## config.mk

```make
export PLATFORM = asap7
export DESIGN_NAME = cdu_read_counter
export DESIGN_NICKNAME = d
export VERILOG_FILES = /design/src/rtl/cdu_read_counter.sv
export SDC_FILE = /design/constraint.sdc
export NUM_CORES = 1
export LEC_CHECK = 0
export ABC_AREA = 1
export BUFFER_PORTS_ARGS = -buffer_cell BUFx3_ASAP7_75t_R
export CELL_PAD_IN_SITES_DETAIL_PLACEMENT = 0
export CELL_PAD_IN_SITES_GLOBAL_PLACEMENT = 1
export CORE_ASPECT_RATIO = 0.75
export CORE_UTILIZATION = 48
export CORNER = TC
export CTS_BUF_LIST = BUFx16f_ASAP7_75t_R
export CTS_CLUSTER_DIAMETER = 10
export DETAILED_ROUTE_END_ITERATION = 16
export PLACE_DENSITY_LB_ADDON = 0.3
export SLEW_MARGIN = 20
export SYNTH_ARGS = -nofsm -noshare
export SYNTH_HDL_FRONTEND = slang
export SYNTH_SLANG_ARGS = --single-unit
```

## constraint.sdc

```tcl
# times in ps, capacitances in fF
create_clock -name CLOCKH -period 855 [get_ports CLOCKH]
set_input_delay 171 -clock CLOCKH [delete_from_list [all_inputs] [get_ports CLOCKH]]
set_output_delay 171 -clock CLOCKH [all_outputs]
set_load 10 [all_outputs]
```

## src/rtl/cdu_read_counter.sv

```systemverilog
// CDU read counter: accumulates fine/coarse step requests into the angle register and
// meters the change out to the AGC as rate-limited +/- count pulses.
module cdu_read_counter #(
  parameter int CNT_W     = 16,
  parameter int CRS_SHIFT = 6,
  parameter int PEND_W    = 12,
  parameter int PULSE_CYC = 4
) (
  input  logic             CLOCKH,
  input  logic             rst_n,
  input  logic             PS25KH,
  input  logic             _800LHI,
  input  logic             UPLVL,
  input  logic             DNLVL,
  input  logic             TPF1,
  input  logic             TPC1,
  input  logic             CDUZ,
  output logic [CNT_W-1:0] READ_CNT,
  output logic             CDUP,
  output logic             CDUM,
  output logic             BUSY,
  output logic             OVF
);

  // Working width holds PEND + delta - sent without overflow before clamping.
  localparam int SUM_W = ((PEND_W > CNT_W) ? PEND_W : CNT_W) + 3;
  localparam int CW    = $clog2(PULSE_CYC + 1);
  localparam logic signed [SUM_W-1:0] PMAX_S = SUM_W'((64'sd1 <<< (PEND_W - 1)) - 64'sd1);
  localparam logic signed [SUM_W-1:0] NMIN_S = -PMAX_S;

  typedef enum logic [1:0] {
    IDLE  = 2'd0,
    PLUS  = 2'd1,
    MINUS = 2'd2
  } state_t;

  function automatic logic [PEND_W-1:0] sat_pend(input logic signed [SUM_W-1:0] v);
    logic [PEND_W-1:0] r;
    if (v > PMAX_S) begin
      r = PMAX_S[PEND_W-1:0];
    end else if (v < NMIN_S) begin
      r = NMIN_S[PEND_W-1:0];
    end else begin
      r = v[PEND_W-1:0];
    end
    return r;
  endfunction

  state_t                   state_r, state_nxt_s;
  logic [CW-1:0]            cnt_r, cnt_nxt_s;
  logic [CNT_W-1:0]         read_cnt_r, read_nxt_s;
  logic [PEND_W-1:0]        pend_r, pend_nxt_s;
  logic                     cdup_r, cdum_r, busy_r, ovf_r;
  logic                     cdup_nxt_s, cdum_nxt_s, busy_nxt_s, ovf_nxt_s, ovf_hit_s;
  logic                     pend_pos_s, pend_neg_s, start_up_s, start_dn_s;
  logic signed [SUM_W-1:0]  mag_s, delta_s, sent_s, pend_sum_s;

  // Step delta, pending-count update, and pulse sequencing for the next edge.
  always_comb begin
    mag_s       = SUM_W'(TPF1) + (SUM_W'(TPC1) << CRS_SHIFT);
    delta_s     = {SUM_W{1'b0}};
    sent_s      = {SUM_W{1'b0}};
    state_nxt_s = state_r;
    cnt_nxt_s   = cnt_r;

    if (PS25KH && UPLVL && !DNLVL) begin
      delta_s = mag_s;
    end else if (PS25KH && DNLVL && !UPLVL) begin
      delta_s = -mag_s;
    end else begin
      delta_s = {SUM_W{1'b0}};
    end

    // Pulse decision looks at the registered PEND, before this cycle's delta.
    pend_neg_s = pend_r[PEND_W-1];
    pend_pos_s = !pend_r[PEND_W-1] && (pend_r != {PEND_W{1'b0}});
    start_up_s = (state_r == IDLE) && _800LHI && !CDUZ && pend_pos_s;
    start_dn_s = (state_r == IDLE) && _800LHI && !CDUZ && pend_neg_s;

    if (start_up_s) begin
      sent_s = SUM_W'(1);
    end else if (start_dn_s) begin
      sent_s = {SUM_W{1'b1}};
    end else begin
      sent_s = {SUM_W{1'b0}};
    end

    case (state_r)
      IDLE: begin
        if (start_up_s) begin
          state_nxt_s = PLUS;
          cnt_nxt_s   = {CW{1'b0}};
        end else if (start_dn_s) begin
          state_nxt_s = MINUS;
          cnt_nxt_s   = {CW{1'b0}};
        end else begin
          state_nxt_s = IDLE;
          cnt_nxt_s   = {CW{1'b0}};
        end
      end
      PLUS, MINUS: begin
        if (cnt_r == CW'(PULSE_CYC - 1)) begin
          state_nxt_s = IDLE;
          cnt_nxt_s   = {CW{1'b0}};
        end else begin
          state_nxt_s = state_r;
          cnt_nxt_s   = cnt_r + CW'(1);
        end
      end
      default: begin
        state_nxt_s = IDLE;
        cnt_nxt_s   = {CW{1'b0}};
      end
    endcase

    pend_sum_s = SUM_W'($signed(pend_r)) + delta_s - sent_s;
    ovf_hit_s  = (pend_sum_s > PMAX_S) || (pend_sum_s < NMIN_S);

    // Zero command discards this cycle's delta; an in-flight pulse still finishes.
    if (CDUZ) begin
      read_nxt_s = {CNT_W{1'b0}};
      pend_nxt_s = {PEND_W{1'b0}};
      ovf_nxt_s  = 1'b0;
    end else begin
      read_nxt_s = read_cnt_r + delta_s[CNT_W-1:0];
      pend_nxt_s = sat_pend(pend_sum_s);
      ovf_nxt_s  = ovf_r | ovf_hit_s;
    end

    cdup_nxt_s = (state_nxt_s == PLUS);
    cdum_nxt_s = (state_nxt_s == MINUS);
    busy_nxt_s = (pend_nxt_s != {PEND_W{1'b0}}) || (state_nxt_s != IDLE);
  end

  // State and registered outputs.
  always_ff @(posedge CLOCKH or negedge rst_n) begin
    if (!rst_n) begin
      state_r    <= IDLE;
      cnt_r      <= {CW{1'b0}};
      read_cnt_r <= {CNT_W{1'b0}};
      pend_r     <= {PEND_W{1'b0}};
      cdup_r     <= 1'b0;
      cdum_r     <= 1'b0;
      busy_r     <= 1'b0;
      ovf_r      <= 1'b0;
    end else begin
      state_r    <= state_nxt_s;
      cnt_r      <= cnt_nxt_s;
      read_cnt_r <= read_nxt_s;
      pend_r     <= pend_nxt_s;
      cdup_r     <= cdup_nxt_s;
      cdum_r     <= cdum_nxt_s;
      busy_r     <= busy_nxt_s;
      ovf_r      <= ovf_nxt_s;
    end
  end

  assign READ_CNT = read_cnt_r;
  assign CDUP     = cdup_r;
  assign CDUM     = cdum_r;
  assign BUSY     = busy_r;
  assign OVF      = ovf_r;

endmodule
```

## After elaboration in Yosys (flattened, before gate mapping)

Index checks and enable logic that the tools add are counted.

| storage, ports and cells | value |
|---|---|
| bits in registers | 37 |
| input port bits | 9 |
| output and inout port bits | 20 |
| logic and storage cells | 57 |

| cells by class | value |
|---|---|
| $add $sub $neg | 6 |
| order comparisons | 2 |
| eq/ne operators | 5 |
| muxes and demuxes | 15 |
| bitwise gates (word level) | 1 |
| reductions and logical operators | 20 |

Operators with widths:

| cell | count |
|---|---|
| 19-bit 2-to-1 mux | 4 |
| 12-bit 2-to-1 mux | 3 |
| 12-bit nonzero test | 2 |
| 12-bit by 19-bit adder with 19-bit output | 1 |
| 19-bit by 12-bit > comparator with 1-bit output (second input constant) | 1 |
| 19-bit by 12-bit < comparator with 1-bit output (second input constant) | 1 |
| 8-bit negator with 19-bit output | 1 |
| 19-bit subtractor | 1 |
| 16-bit adder | 1 |
| 16-bit 2-to-1 mux | 1 |
| 1-bit logical AND | 9 |
| 1-bit by 7-bit adder with 8-bit output | 1 |
| 2-bit 2-to-1 mux | 3 |
| 3-bit 2-to-1 mux | 2 |
| 2-bit by 1-bit equality test with 1-bit output (second input constant) | 2 |
| 2-bit equality test (second input constant) | 2 |
| 1-bit logical NOT | 4 |
| 2-bit one-hot mux with 2 select lines | 1 |
| 3-bit by 1-bit adder with 3-bit output (second input constant) | 1 |
| 3-bit by 2-bit equality test with 1-bit output (second input constant) | 1 |
| 2-bit logical NOT | 1 |
| 1-bit logical OR | 2 |
| 2-bit nonzero test | 1 |
| 2-bit OR reduction | 1 |
| other kinds (2) | 2 |

## Logic depth before layout (Yosys ltp)

Gate-level depths: netlist of the first run.

| depth | value |
|---|---|
| depth in word-level cells | 13 |
| depth in mapped cells | 26 |
| mapped depth without buffers | 25 |

## Least setup slack after synthesis of the first run

OpenSTA, ideal clock, no wires.

| timing path | value |
|---|---|
| path type | input -> register |
| from | in UPLVL |
| to | reg busy_r, in the netlist BUSY |
| data arrival time | 801.1 ps |
| path slack | 31.4 ps |
| stages | 20 |
| path buffers | 0 |
| cell sequence | INVx1 AND3x1 NAND2x1 INVx1 FAx1 FAx1 AO21x1 NAND2x1 OAI21x1 XNOR2x2 AND3x1 OAI21x1 NOR2x1 NAND3x1 OAI21x1 AOI21x1 NAND2x1 NAND2x1 NOR2x1 NAND2x2 |

| on the way | value |
|---|---|
| word-level cells in the longest chain between the ends | 12 |

Ends and longest elaborated chain:

| element | line | text |
|---|---|---|
| start: declaration | 13 | `input logic UPLVL,` |
| 1-bit logical NOT | 68 | `end else if (PS25KH && DNLVL && !UPLVL) begin` |
| 1-bit logical AND | 68 |  |
| 19-bit 2-to-1 mux | 68 |  |
| 19-bit 2-to-1 mux * | 66 | `if (PS25KH && UPLVL && !DNLVL) begin` |
| 12-bit by 19-bit adder with 19-bit output * | 116 | `pend_sum_s = SUM_W'($signed(pend_r)) + delta_s - sent_s;` |
| 19-bit subtractor * | 116 |  |
| 19-bit by 12-bit < comparator with 1-bit output | 41 | `end else if (v < NMIN_S) begin` |
| 12-bit 2-to-1 mux | 41 |  |
| 12-bit 2-to-1 mux * | 39 | `if (v > PMAX_S) begin` |
| 12-bit 2-to-1 mux * | 120 | `if (CDUZ) begin` |
| 12-bit nonzero test * | 132 | `busy_nxt_s = (pend_nxt_s != {PEND_W{1'b0}}) \|\| (state_nxt_s != IDLE);` |
| 1-bit logical OR * | 132 |  |
| net busy_nxt_s | 54 | `logic cdup_nxt_s, cdum_nxt_s, busy_nxt_s, ovf_nxt_s, ovf_hit_s;` |
| end signal: assignment | 153 | `busy_r <= busy_nxt_s;` |
| end: declaration | 53 | `logic cdup_r, cdum_r, busy_r, ovf_r;` |

Mark *: on every way through the listed nets, which the timed path passes. The rest lies on a longest branch.

## Worst setup path after layout of the first run

| timing path | value |
|---|---|
| from | in CDUZ |
| to | reg busy_r, in the netlist BUSY |

| on the way | value |
|---|---|
| word-level cells in the longest chain between the ends | 12 |

Ends and longest elaborated chain:

| element | line | text |
|---|---|---|
| start: declaration | 17 | `input logic CDUZ,` |
| 1-bit logical NOT | 77, 78 |  |
| 1-bit logical AND | 77, 78 |  |
| 1-bit logical AND | 78 | `start_dn_s = (state_r == IDLE) && _800LHI && !CDUZ && pend_neg_s;` |
| 19-bit 2-to-1 mux | 82 | `end else if (start_dn_s) begin` |
| 19-bit 2-to-1 mux | 80 | `if (start_up_s) begin` |
| 19-bit subtractor | 116 |  |
| 19-bit by 12-bit < comparator with 1-bit output | 41 |  |
| 12-bit 2-to-1 mux | 41 |  |
| 12-bit 2-to-1 mux | 39 |  |
| 12-bit 2-to-1 mux | 120 |  |
| 12-bit nonzero test | 132 |  |
| 1-bit logical OR * | 132 |  |
| net busy_nxt_s | 54 |  |

Marks and branches as above.

==> flow_summary_export.csv, run 1 <==
group,metric,value,unit
die,initial_core_util,49.8,%
critical_path,crit_type,"in -> reg",
critical_path,r2r_start,"CDUP$_DFF_PN0_",
clock_network,cts_setup_buffers,0,
synth,ys.flop_type,"DFFASRHQNx1",
global_routing,grt_pass1_vias,3239,
synth,synth-seq-area-share,26.1,%
synth,synth_area_leaders,"DFFASRHQNx1, AOI21x1, NOR2x1",
synth,synthTopCellsByCount,"INVx1, NOR2x1, NAND2x1",
synth,yosys_register_bits,35,
critical_path,cp_slowest_cell,"FAx1",
clock_network,clkTransAtPathRegs,9,ps
layout,drive_gt1_share,21.5,%
layout,syn2layout_area_growth,14.2,%
timing,slew_headroom,52.0,%
timing,skew,2.53,ps
drt,m2_length,418,um
pwr,max-vdd-ir-drop,3220,uV
drt,dr_wl_m4,75,um
clock_network,cts_hold_buf,0,
global_routing,grt_pass1_wl,1.55,mm
timing,period_minus_slack,794,ps
critical_path,cp_top_family,"simple AND/OR/NAND/NOR gates",
timing,hold-worst-slack,58.4,ps
synth,ys_types,31,
clock_network,insertion_delay,40,ps
critical_path,cp-end-kind,"flop",
drt,wl_m3,413,um
place,io_buffers,28,
clock_network,root_buffer,"BUFx16f",
critical_path,cp_num_buf_inv,3,
synth,postSynthAreaPerCell,0.119,um^2
synth,ys.warnings.count,1,
pwr,power.density,9280,mW/mm^2
timing,grt_setup_unrepaired,"no",
drt,ant_nets,0,
clock_network,cts_sinks,35,
critical_path,startpoint_type,"input port",
hold_path,hold_class,"reg -> reg",
drt,dr_total_vias,3497,
outcome,status,"finished clean",
place,placed_cells_incl_taps,551,
critical_path,crit_chain,"BUFx3 > INVx5 > NAND2x2 > NOR2x2 > AND2x4 > INVx4 > FAx1 > FAx1 > AO21x1 > NAND2x1 > OAI21x1 > XNOR2x2 > AND3x1 > OAI21x1 > NOR2x1 > NAND3x1 > OAI21x1 > AOI21x1 > NAND2x1 > NAND2x1 > NOR2x1 > NAND2x2",
timing,tns,0,ps
global_routing,grtUsageTotal,7.92,%
flow_run,cap_violations,0,
synth,netlist_instances,428,
synth,yosysMostFrequentCell,"INVx1",
clock_network,tritoncts.num_buffers,5,
critical_path,cp_data_required_time,875,ps
timing,setup_violations,0,
drt,wl_per_cell,1.66,um
die,dieArea,152,um^2
die,die_y,10.9,um
die,fp.dieW,13.9,um
synth,ys_async_sr_fraction,100,%
die,rows,32,
timing,finalHoldViolCount,0,
global_routing,grt_overflow,0,
timing,tightest_slew,154,ps
drt,drtPass1Iterations,4,
layout,nets,517,
drt,top_layer_used,"M5",
timing,fmax,1260,MHz
timing,layout_setup_ws,61.1,ps
timing,slew_violations,0,
synth,syn_area,50.9,um^2
drt,dr.first_iter.drc_count,101,
clock_network,clock_path_buffers,2,
synth,yosys.area.top_type,"DFFASRHQNx1",
place,hpwl,768,um
die,num_io_pins,29,
place,pre_cts_ws,22.7,ps
layout,diodes,0,
critical_path,crit_arrival,814,ps
layout,utilization,56.9,%
synth,netlist.area_leader.share,26.1,%
critical_path,critPathMaxFanout,13,
critical_path,crit_path_start,"CDUZ",
place,gp_congestion,0.564,
die,core_area,102,um^2
layout,fin_cells,558,
drt,drcViolationCount,0,
clock_network,htreeDepth,2,
pwr,p_leak,42.1,nW
drt,finalWirelength,924,um
clock_network,cts_tree,"done",
global_routing,grt_max_degree,36,
drt,via_per_inst,6.27,
timing,period_share,92.8,%
clock_network,post_cts_resized,0,
critical_path,critical_path.max_stage_delay,132,ps
hold_path,min_from,"cnt_r[1]$_DFF_PN0_",
## stage by stage
stage / power, mW / area [um^2]
2_1_floorplan: 0.435 / 52.4
3_3_place_gp: 0.478 / 56.5
3_5_place_dp: 0.478 / 56.5
4_1_cts: 0.542 / 58.2
5_1_grt: 0.563 / 58.2
6_report: 0.540 / 58.2
## placed cells by master (no fill, tap or decap), drive strengths merged
cell type,Yosys,final
NAND2,45,45
AO21,22,22
AO221,2,2
OR3,4,4
NAND3,11,11
FA,14,14
AOI21,41,41
AOI221,1,1
DFFASRHQN,35,35
INV,93,95
XNOR2,6,6
BUF,7,37
AND3,10,10
MAJ,1,1
OAI21,28,28
AND2,26,26
OA21,8,8
TIEHI,1,35
AO32,3,3
NOR2,49,49
NOR3,4,4
XOR2,17,17
## registers in the layout (all words and copies together) (netlist names)
name / flops
BUSY: 1
CDUM: 1
CDUP: 1
OVF: 1
READ_CNT: 16
cnt_r: 3
pend_r: 12
## layout make-up
cell class / instances / area (um^2)
tap: 64 / 1.87
tie: 35 / 1.53
multi-input combinational: 292 / 32.7
clock inverter: 2 / 0.117
timing repair buffer: 32 / 2.80
clock buffer: 5 / 1.60
inverter: 93 / 4.26
sequential: 35 / 13.3
fill: 585 / 44.0
## where the power goes
group          internal (mW)  leakage (nW)  switching, mW  total, mW
sequential            0.0559          5.45         0.0106     0.0665
combinational          0.154          34.0          0.258      0.412
clock                 0.0409          2.66         0.0208     0.0617
total                  0.251          42.1          0.289      0.540
## worst register-to-register path, stage by stage, from the launching register on
cell	delay, ps
DFFASRHQNx1	71
NAND2x1	39
NOR2x2	24
AND2x4	27
INVx4	26
FAx1	134
FAx1	61
AO21x1	37
NAND2x1	17
OAI21x1	21
XNOR2x2	45
AND3x1	23
OAI21x1	9
NOR2x1	16
NAND3x1	15
OAI21x1	16
AOI21x1	46
NAND2x1	25
NAND2x1	20
NOR2x1	19
NAND2x2	12
## path summary, 6_finish.rpt
check                      cells past startpoint                     end  slack (ps)
setup / recovery                              22          BUSY$_DFF_PN0_          61
hold / removal                                 1      cnt_r[1]$_DFF_PN0_          58
setup reg to reg                              20          BUSY$_DFF_PN0_         133
hold reg to reg                                1      cnt_r[1]$_DFF_PN0_          58
max in group asynchronous                      1     pend_r[4]$_DFF_PN0_         678
min in group asynchronous                      1  READ_CNT[14]$_DFF_PN0_         143
## kinds of logic after synthesis
family,count (synthesis),synth area share [%]
xor+xnor,23,7.24
other cells,1,0.0859
simple gates,149,28.3
compound gates,105,22.8
fa+ha+maj,15,5.87
flops,35,26.1
buf+inv,100,9.59
## metal layers
metal	GRT usage (%)	vias to the layer above
M1	-	1397
M2	21.2	1940
M3	14.0	137
M4	2.08	23
M5	1.64	0
M6	0	0
M7	0	-
(Power assumes the default switching activity.)
==> run 2: changes to the inputs <==
--- a/config.mk
+++ b/config.mk
@@ -16,6 +16,7 @@
 export CTS_CLUSTER_DIAMETER = 10
 export DETAILED_ROUTE_END_ITERATION = 16
 export PLACE_DENSITY_LB_ADDON = 0.3
+export RECOVER_POWER = 25
 export SLEW_MARGIN = 20
 export SYNTH_ARGS = -nofsm -noshare
 export SYNTH_HDL_FRONTEND = slang
==> run 2 against run 1 <==
Against the previous run:
- clock power about the same
- critical path depth unchanged
- sequential cell count unchanged
- final cell count unchanged
- global-route usage unchanged
- clock skew unchanged
- hold slack unchanged
- largest power group unchanged
- die area unchanged
- count of clock-buffer cells in the layout unchanged
- highest routed layer unchanged
- fmax unchanged
- combinational power about the same
- cell area about the same
==> flow_summary_export.csv, run 2 (synthesis gave the netlist of run 1 again) <==
group,metric,value,unit
drt,dr.first_iter.drc_count,101,
clock_network,tritoncts.num_buffers,5,
timing,period_minus_slack,794,ps
critical_path,crit_arrival,814,ps
layout,fin_cells,558,
layout,nets,517,
place,io_buffers,28,
flow_run,cap_violations,0,
timing,finalHoldViolCount,0,
place,pre_cts_ws,22.7,ps
die,rows,32,
outcome,status,"finished clean",
clock_network,post_cts_resized,0,
place,gp_congestion,0.564,
die,die_y,10.9,um
clock_network,htreeDepth,2,
timing,period_share,92.8,%
drt,ant_nets,0,
critical_path,startpoint_type,"input port",
clock_network,cts_tree,"done",
timing,fmax,1260,MHz
layout,layout_commonest_cell,"INVx1",
place,placed_cell_area,56.5,um^2
pwr,max-vdd-ir-drop,3220,uV
pwr,p_leak,42.1,nW
pwr,combinationalPowerShare,76.3,%
drt,wl_per_cell,1.66,um
layout,drive_gt1_share,21.5,%
pwr,p_switching,0.289,mW
pwr,power.density,9280,mW/mm^2
drt,via_per_inst,6.27,
timing,setup_violations,0,
hold_path,hold_class,"reg -> reg",
clock_network,insertion_delay,40,ps
critical_path,cp_data_required_time,875,ps
place,placed_cells_incl_taps,551,
drt,dr_total_vias,3497,
timing,slew_violations,0,
critical_path,crit_type,"in -> reg",
global_routing,grt_overflow,0,
drt,m2_length,418,um
critical_path,critPathMaxFanout,13,
timing,skew,2.53,ps
timing,tns,0,ps
layout,fillers,586,
die,core_area,102,um^2
drt,wl_m3,413,um
global_routing,grt_pass1_vias,3239,
critical_path,cp-end-kind,"flop",
layout,final_area,58.2,um^2
layout,utilization,56.9,%
pwr,p_seq_share,12.3,%
global_routing,grtUsageTotal,7.92,%
die,initial_core_util,49.8,%
clock_network,cts_setup_buffers,0,
clock_network,clock_path_buffers,2,
pwr,p_clk_share,11.4,%
pwr,netSwitchingFraction,53.5,%
layout,mostFrequentLayoutCells,"INVx1, NOR2x1, NAND2x1",
timing,grt_setup_unrepaired,"no",
layout,syn2layout_area_growth,14.2,%
layout,diodes,0,
place,hpwl,768,um
clock_network,cts_sinks,35,
timing,layout_setup_ws,61.1,ps
die,num_io_pins,29,
global_routing,grt_max_degree,36,
clock_network,root_buffer,"BUFx16f",
clock_network,cts_hold_buf,0,
drt,drcViolationCount,0,
timing,slew_headroom,47.8,%
die,fp.dieW,13.9,um
timing,tightest_slew,167,ps
drt,drtPass1Iterations,4,
drt,finalWirelength,924,um
layout,largest_register_ffs,16,
global_routing,grt_pass1_wl,1.55,mm
clock_network,clkTransAtPathRegs,9,ps
drt,dr_wl_m4,75,um
die,dieArea,152,um^2
pwr,intPower,0.251,mW
## run 2: changes by cell type in the layout (fill, tap and decap cells not counted)
cell / delta
BUFx3: -1
BUFx2: +1
## run 2: path summary, 6_finish.rpt
path / startpoint / end / slack, ps / depth (start not counted)
min in group asynchronous: rst_n / READ_CNT[14]$_DFF_PN0_ / 158 / 1
min reg2reg: cnt_r[1]$_DFF_PN0_ / cnt_r[1]$_DFF_PN0_ / 58 / 1
min: cnt_r[1]$_DFF_PN0_ / cnt_r[1]$_DFF_PN0_ / 58 / 1
max in group asynchronous: rst_n / pend_r[4]$_DFF_PN0_ / 657 / 1
max reg2reg: CDUP$_DFF_PN0_ / BUSY$_DFF_PN0_ / 133 / 20
max: CDUZ / BUSY$_DFF_PN0_ / 61 / 22
## run 2: worst max-delay path: stages
cell and delay [ps]:
BUFx3 17, INVx5 15, NAND2x2 21, NOR2x2 19
AND2x4 27, INVx4 26, FAx1 132, FAx1 61
AO21x1 37, NAND2x1 17, OAI21x1 21, XNOR2x2 44
AND3x1 22, OAI21x1 9, NOR2x1 16, NAND3x1 15
OAI21x1 16, AOI21x1 46, NAND2x1 24, NAND2x1 20
NOR2x1 19, NAND2x2 12
## run 2: power by group through the flow
stage / clock, mW / sequential [mW] / combinational (mW)
floorplan: 0 / 0.0657 / 0.369
global placement: 0 / 0.0671 / 0.411
detailed placement: 0 / 0.0672 / 0.411
CTS: 0.0622 / 0.0665 / 0.413
global route: 0.0638 / 0.0673 / 0.432
finish: 0.0617 / 0.0665 / 0.412
## run 2: cell type report
type	count	area, um^2	area share [%]
Tie cell	35	1.53	2.63
Timing Repair Buffer	32	2.78	4.79
Tap cell	64	1.87	3.21
Clock buffer	5	1.60	2.76
Multi-Input combinational cell	292	32.7	56.3
Inverter	93	4.26	7.32
Clock inverter	2	0.117	0.201
Sequential cell	35	13.3	22.8
## run 2: layer usage
layer	part of all wire [%]	GRT usage (%)
M2	45	21.2
M3	45	14.0
M4	8.1	2.08
M5	1.8	1.64
M6	0	0
M7	0	0
## run 2: metrics by stage
step | power (mW) | hold slack (ps)
floorplan | 0.435 | 55.2
global placement | 0.478 | 57.4
detailed placement | 0.478 | 58.3
CTS | 0.542 | 58.3
global route | 0.563 | 61.0
finish | 0.540 | 58.4
==> run 3: changes to the inputs <==
--- a/config.mk
+++ b/config.mk
@@ -5,18 +5,19 @@
 export SDC_FILE = /design/constraint.sdc
 export NUM_CORES = 1
 export LEC_CHECK = 0
-export ABC_AREA = 1
+export ABC_CLOCK_PERIOD_IN_PS = 855
 export BUFFER_PORTS_ARGS = -buffer_cell BUFx3_ASAP7_75t_R
 export CELL_PAD_IN_SITES_DETAIL_PLACEMENT = 0
 export CELL_PAD_IN_SITES_GLOBAL_PLACEMENT = 1
 export CORE_ASPECT_RATIO = 0.75
-export CORE_UTILIZATION = 48
+export CORE_UTILIZATION = 49
 export CORNER = TC
 export CTS_BUF_LIST = BUFx16f_ASAP7_75t_R
 export CTS_CLUSTER_DIAMETER = 10
 export DETAILED_ROUTE_END_ITERATION = 16
 export PLACE_DENSITY_LB_ADDON = 0.3
 export RECOVER_POWER = 25
+export SKIP_LAST_GASP = 1
 export SLEW_MARGIN = 20
 export SYNTH_ARGS = -nofsm -noshare
 export SYNTH_HDL_FRONTEND = slang
==> run 3 against run 2 <==
Against the previous run:
- setup slack improved by 4.7 ps
- wire length rose by 0.87%
- die area fell by 6.2%
- final cell count fell by 11%
- sequential cell count did not move
- utilization rose by 1.3 points
- sequential power fell by 2%
- register-to-register slack improved by 13 ps
- largest cell class unchanged
==> flow_summary_export.csv, run 3 <==
group,metric,value,unit
critical_path,crit_arrival,822,ps
synth,yosys.area.top_type,"DFFASRHQNx1",
timing,period_minus_slack,789,ps
clock_network,root_buffer,"BUFx16f",
clock_network,cts_setup_buffers,0,
clock_network,post_cts_resized,0,
drt,ant_nets,0,
pwr,max-vdd-ir-drop,2370,uV
global_routing,grt_max_degree,36,
critical_path,worst_path_most_repeated_cell,"OA211x2",
global_routing,grt_pass1_wl,1.50,mm
synth,synthTopCellsByCount,"INVx1, DFFASRHQNx1, AND2x2, XNOR2x2",
die,die_y,10.6,um
outcome,status,"finished clean",
critical_path,critPathMaxFanout,8,
layout,drive_gt1_share,38.8,%
die,initial_core_util,50.5,%
clock_network,clkTransAtPathRegs,10,ps
pwr,power.density,9170,mW/mm^2
clock_network,clock_path_buffers,2,
timing,slew_headroom,44.8,%
global_routing,grt_overflow,0,
drt,wl_per_cell,1.88,um
synth,netlist_instances,367,
place,placed_cells_incl_taps,487,
die,core_area,95.4,um^2
place,gp_congestion,0.568,
layout,layout_commonest_cell,"INVx1",
layout,nets,455,
layout,syn2layout_area_growth,15.3,%
global_routing,grt_pass1_vias,3130,
timing,fmax,1270,MHz
drt,via_per_inst,7.19,
drt,drcViolationCount,0,
synth,netlist.area_leader.share,27.6,%
synth,yosys_register_bits,35,
clock_network,insertion_delay,40,ps
hold_path,hold_class,"reg -> reg",
timing,period_share,92.3,%
layout,mostFrequentLayoutCells,"INVx1, DFFASRHQNx1, TIEHIx1, BUFx3",
clock_network,cts_tree,"done",
critical_path,cp_data_required_time,887,ps
critical_path,cp-end-kind,"flop",
synth,ys.warnings.count,1,
global_routing,grtUsageTotal,8.24,%
drt,finalWirelength,932,um
drt,drtPass1Iterations,3,
die,rows,31,
clock_network,htreeDepth,2,
timing,tns,0,ps
critical_path,cp_slowest_cell,"FAx1",
critical_path,crit_type,"in -> reg",
pwr,p_leak,41.9,nW
synth,ys_async_sr_fraction,100,%
critical_path,rrSetupSlack,145,ps
die,num_io_pins,29,
critical_path,startpoint_type,"input port",
timing,setup_violations,0,
die,fp.dieW,13.4,um
critical_path,critical_path.max_stage_delay,133,ps
drt,dr.first_iter.drc_count,46,
timing,finalHoldViolCount,0,
place,io_buffers,28,
timing,tightest_slew,177,ps
layout,utilization,58.2,%
layout,fin_cells,495,
timing,grt_setup_unrepaired,"no",
synth,synth_area_leaders,"DFFASRHQNx1, XNOR2x2, FAx1",
clock_network,cts_hold_buf,0,
critical_path,crit_chain,"BUFx3 > INVx2 > AND4x1 > NAND2x1 > FAx1 > FAx1 > INVx1 > MAJx2 > AO21x1 > AOI211x1 > OA31x2 > OA211x2 > OA211x2 > OR4x1 > OA211x2 > OR4x1",
place,hpwl,758,um
die,dieArea,142,um^2
clock_network,cts_sinks,35,
drt,dr_total_vias,3560,
synth,postSynthAreaPerCell,0.131,um^2
layout,largest_register_ffs,16,
clock_network,tritoncts.num_buffers,5,
flow_run,cap_violations,0,
synth,ys_types,38,
synth,yosysMostFrequentCell,"INVx1",
synth,syn_area,48.1,um^2
timing,skew,2.29,ps
timing,slew_violations,0,
synth,synth-seq-area-share,27.6,%
layout,diodes,0,
synth,ys.flop_type,"DFFASRHQNx1",
[run 3: where the power goes]
part           internal [mW]  switching [mW]  total [mW]
clock network         0.0418          0.0223      0.0641
logic                  0.177           0.203       0.380
registers             0.0550          0.0102      0.0652
total                  0.274           0.235       0.509
[run 3: per-layer routing]
layer,routed length [um],vias to the layer above,track usage (%)
M1,-,1315,-
M2,410,2014,22.7
M3,398,208,14.1
M4,106,23,2.16
M5,16,0,1.59
M6,0,0,0
M7,0,-,0
[run 3: per-stage QoR]
| step | worst slack (ps) | total power [mW] | area, um^2 | hold slack (ps) |
|---|---|---|---|---|
| finish | 65.8 | 0.509 | 55.5 | 71.4 |
| detailed placement | 29.3 | 0.442 | 53.7 | 71.7 |
| floorplan | 18.1 | 0.404 | 49.6 | 68.5 |
| global placement | 48.3 | 0.441 | 53.7 | 71.2 |
| CTS | 69.5 | 0.507 | 55.5 | 72.0 |
| global route | 44.4 | 0.526 | 55.5 | 74.0 |
[run 3: final timing paths]
path / start / end / cells after the start
setup / recovery: CDUZ / BUSY$_DFF_PN0_ / 16
hold / removal: READ_CNT[0]$_DFF_PN0_ / READ_CNT[0]$_DFF_PN0_ / 2
setup reg to reg: CDUP$_DFF_PN0_ / BUSY$_DFF_PN0_ / 14
hold reg to reg: READ_CNT[0]$_DFF_PN0_ / READ_CNT[0]$_DFF_PN0_ / 2
max in group asynchronous: rst_n / CDUP$_DFF_PN0_ / 1
min in group asynchronous: rst_n / READ_CNT[4]$_DFF_PN0_ / 1
[run 3: critical path, delay by kind of cell]
kind            cells  cell delay, ps
fa+ha+maj           3             218
simple gates        4             155
buf+inv             3              53
compound gates      6             219
[run 3: area by class of cell]
class	count	area, um^2
well taps	62	1.81
multi-input cells	269	31.7
repair buffers	36	3.13
clock inverters	3	0.233
clock buffers	5	1.60
tie cells	35	1.53
fillers	498	39.9
inverters	50	2.23
flip-flops and latches	35	13.3
[run 3: kinds of logic after synthesis]
group / after synthesis / share of synthesized area (%)
other cells: 1 / 0.0909
compound gates: 70 / 17.3
fa+ha+maj: 25 / 8.93
simple gates: 135 / 26.6
xor+xnor: 39 / 13.0
buf+inv: 62 / 6.51
flops: 35 / 27.6
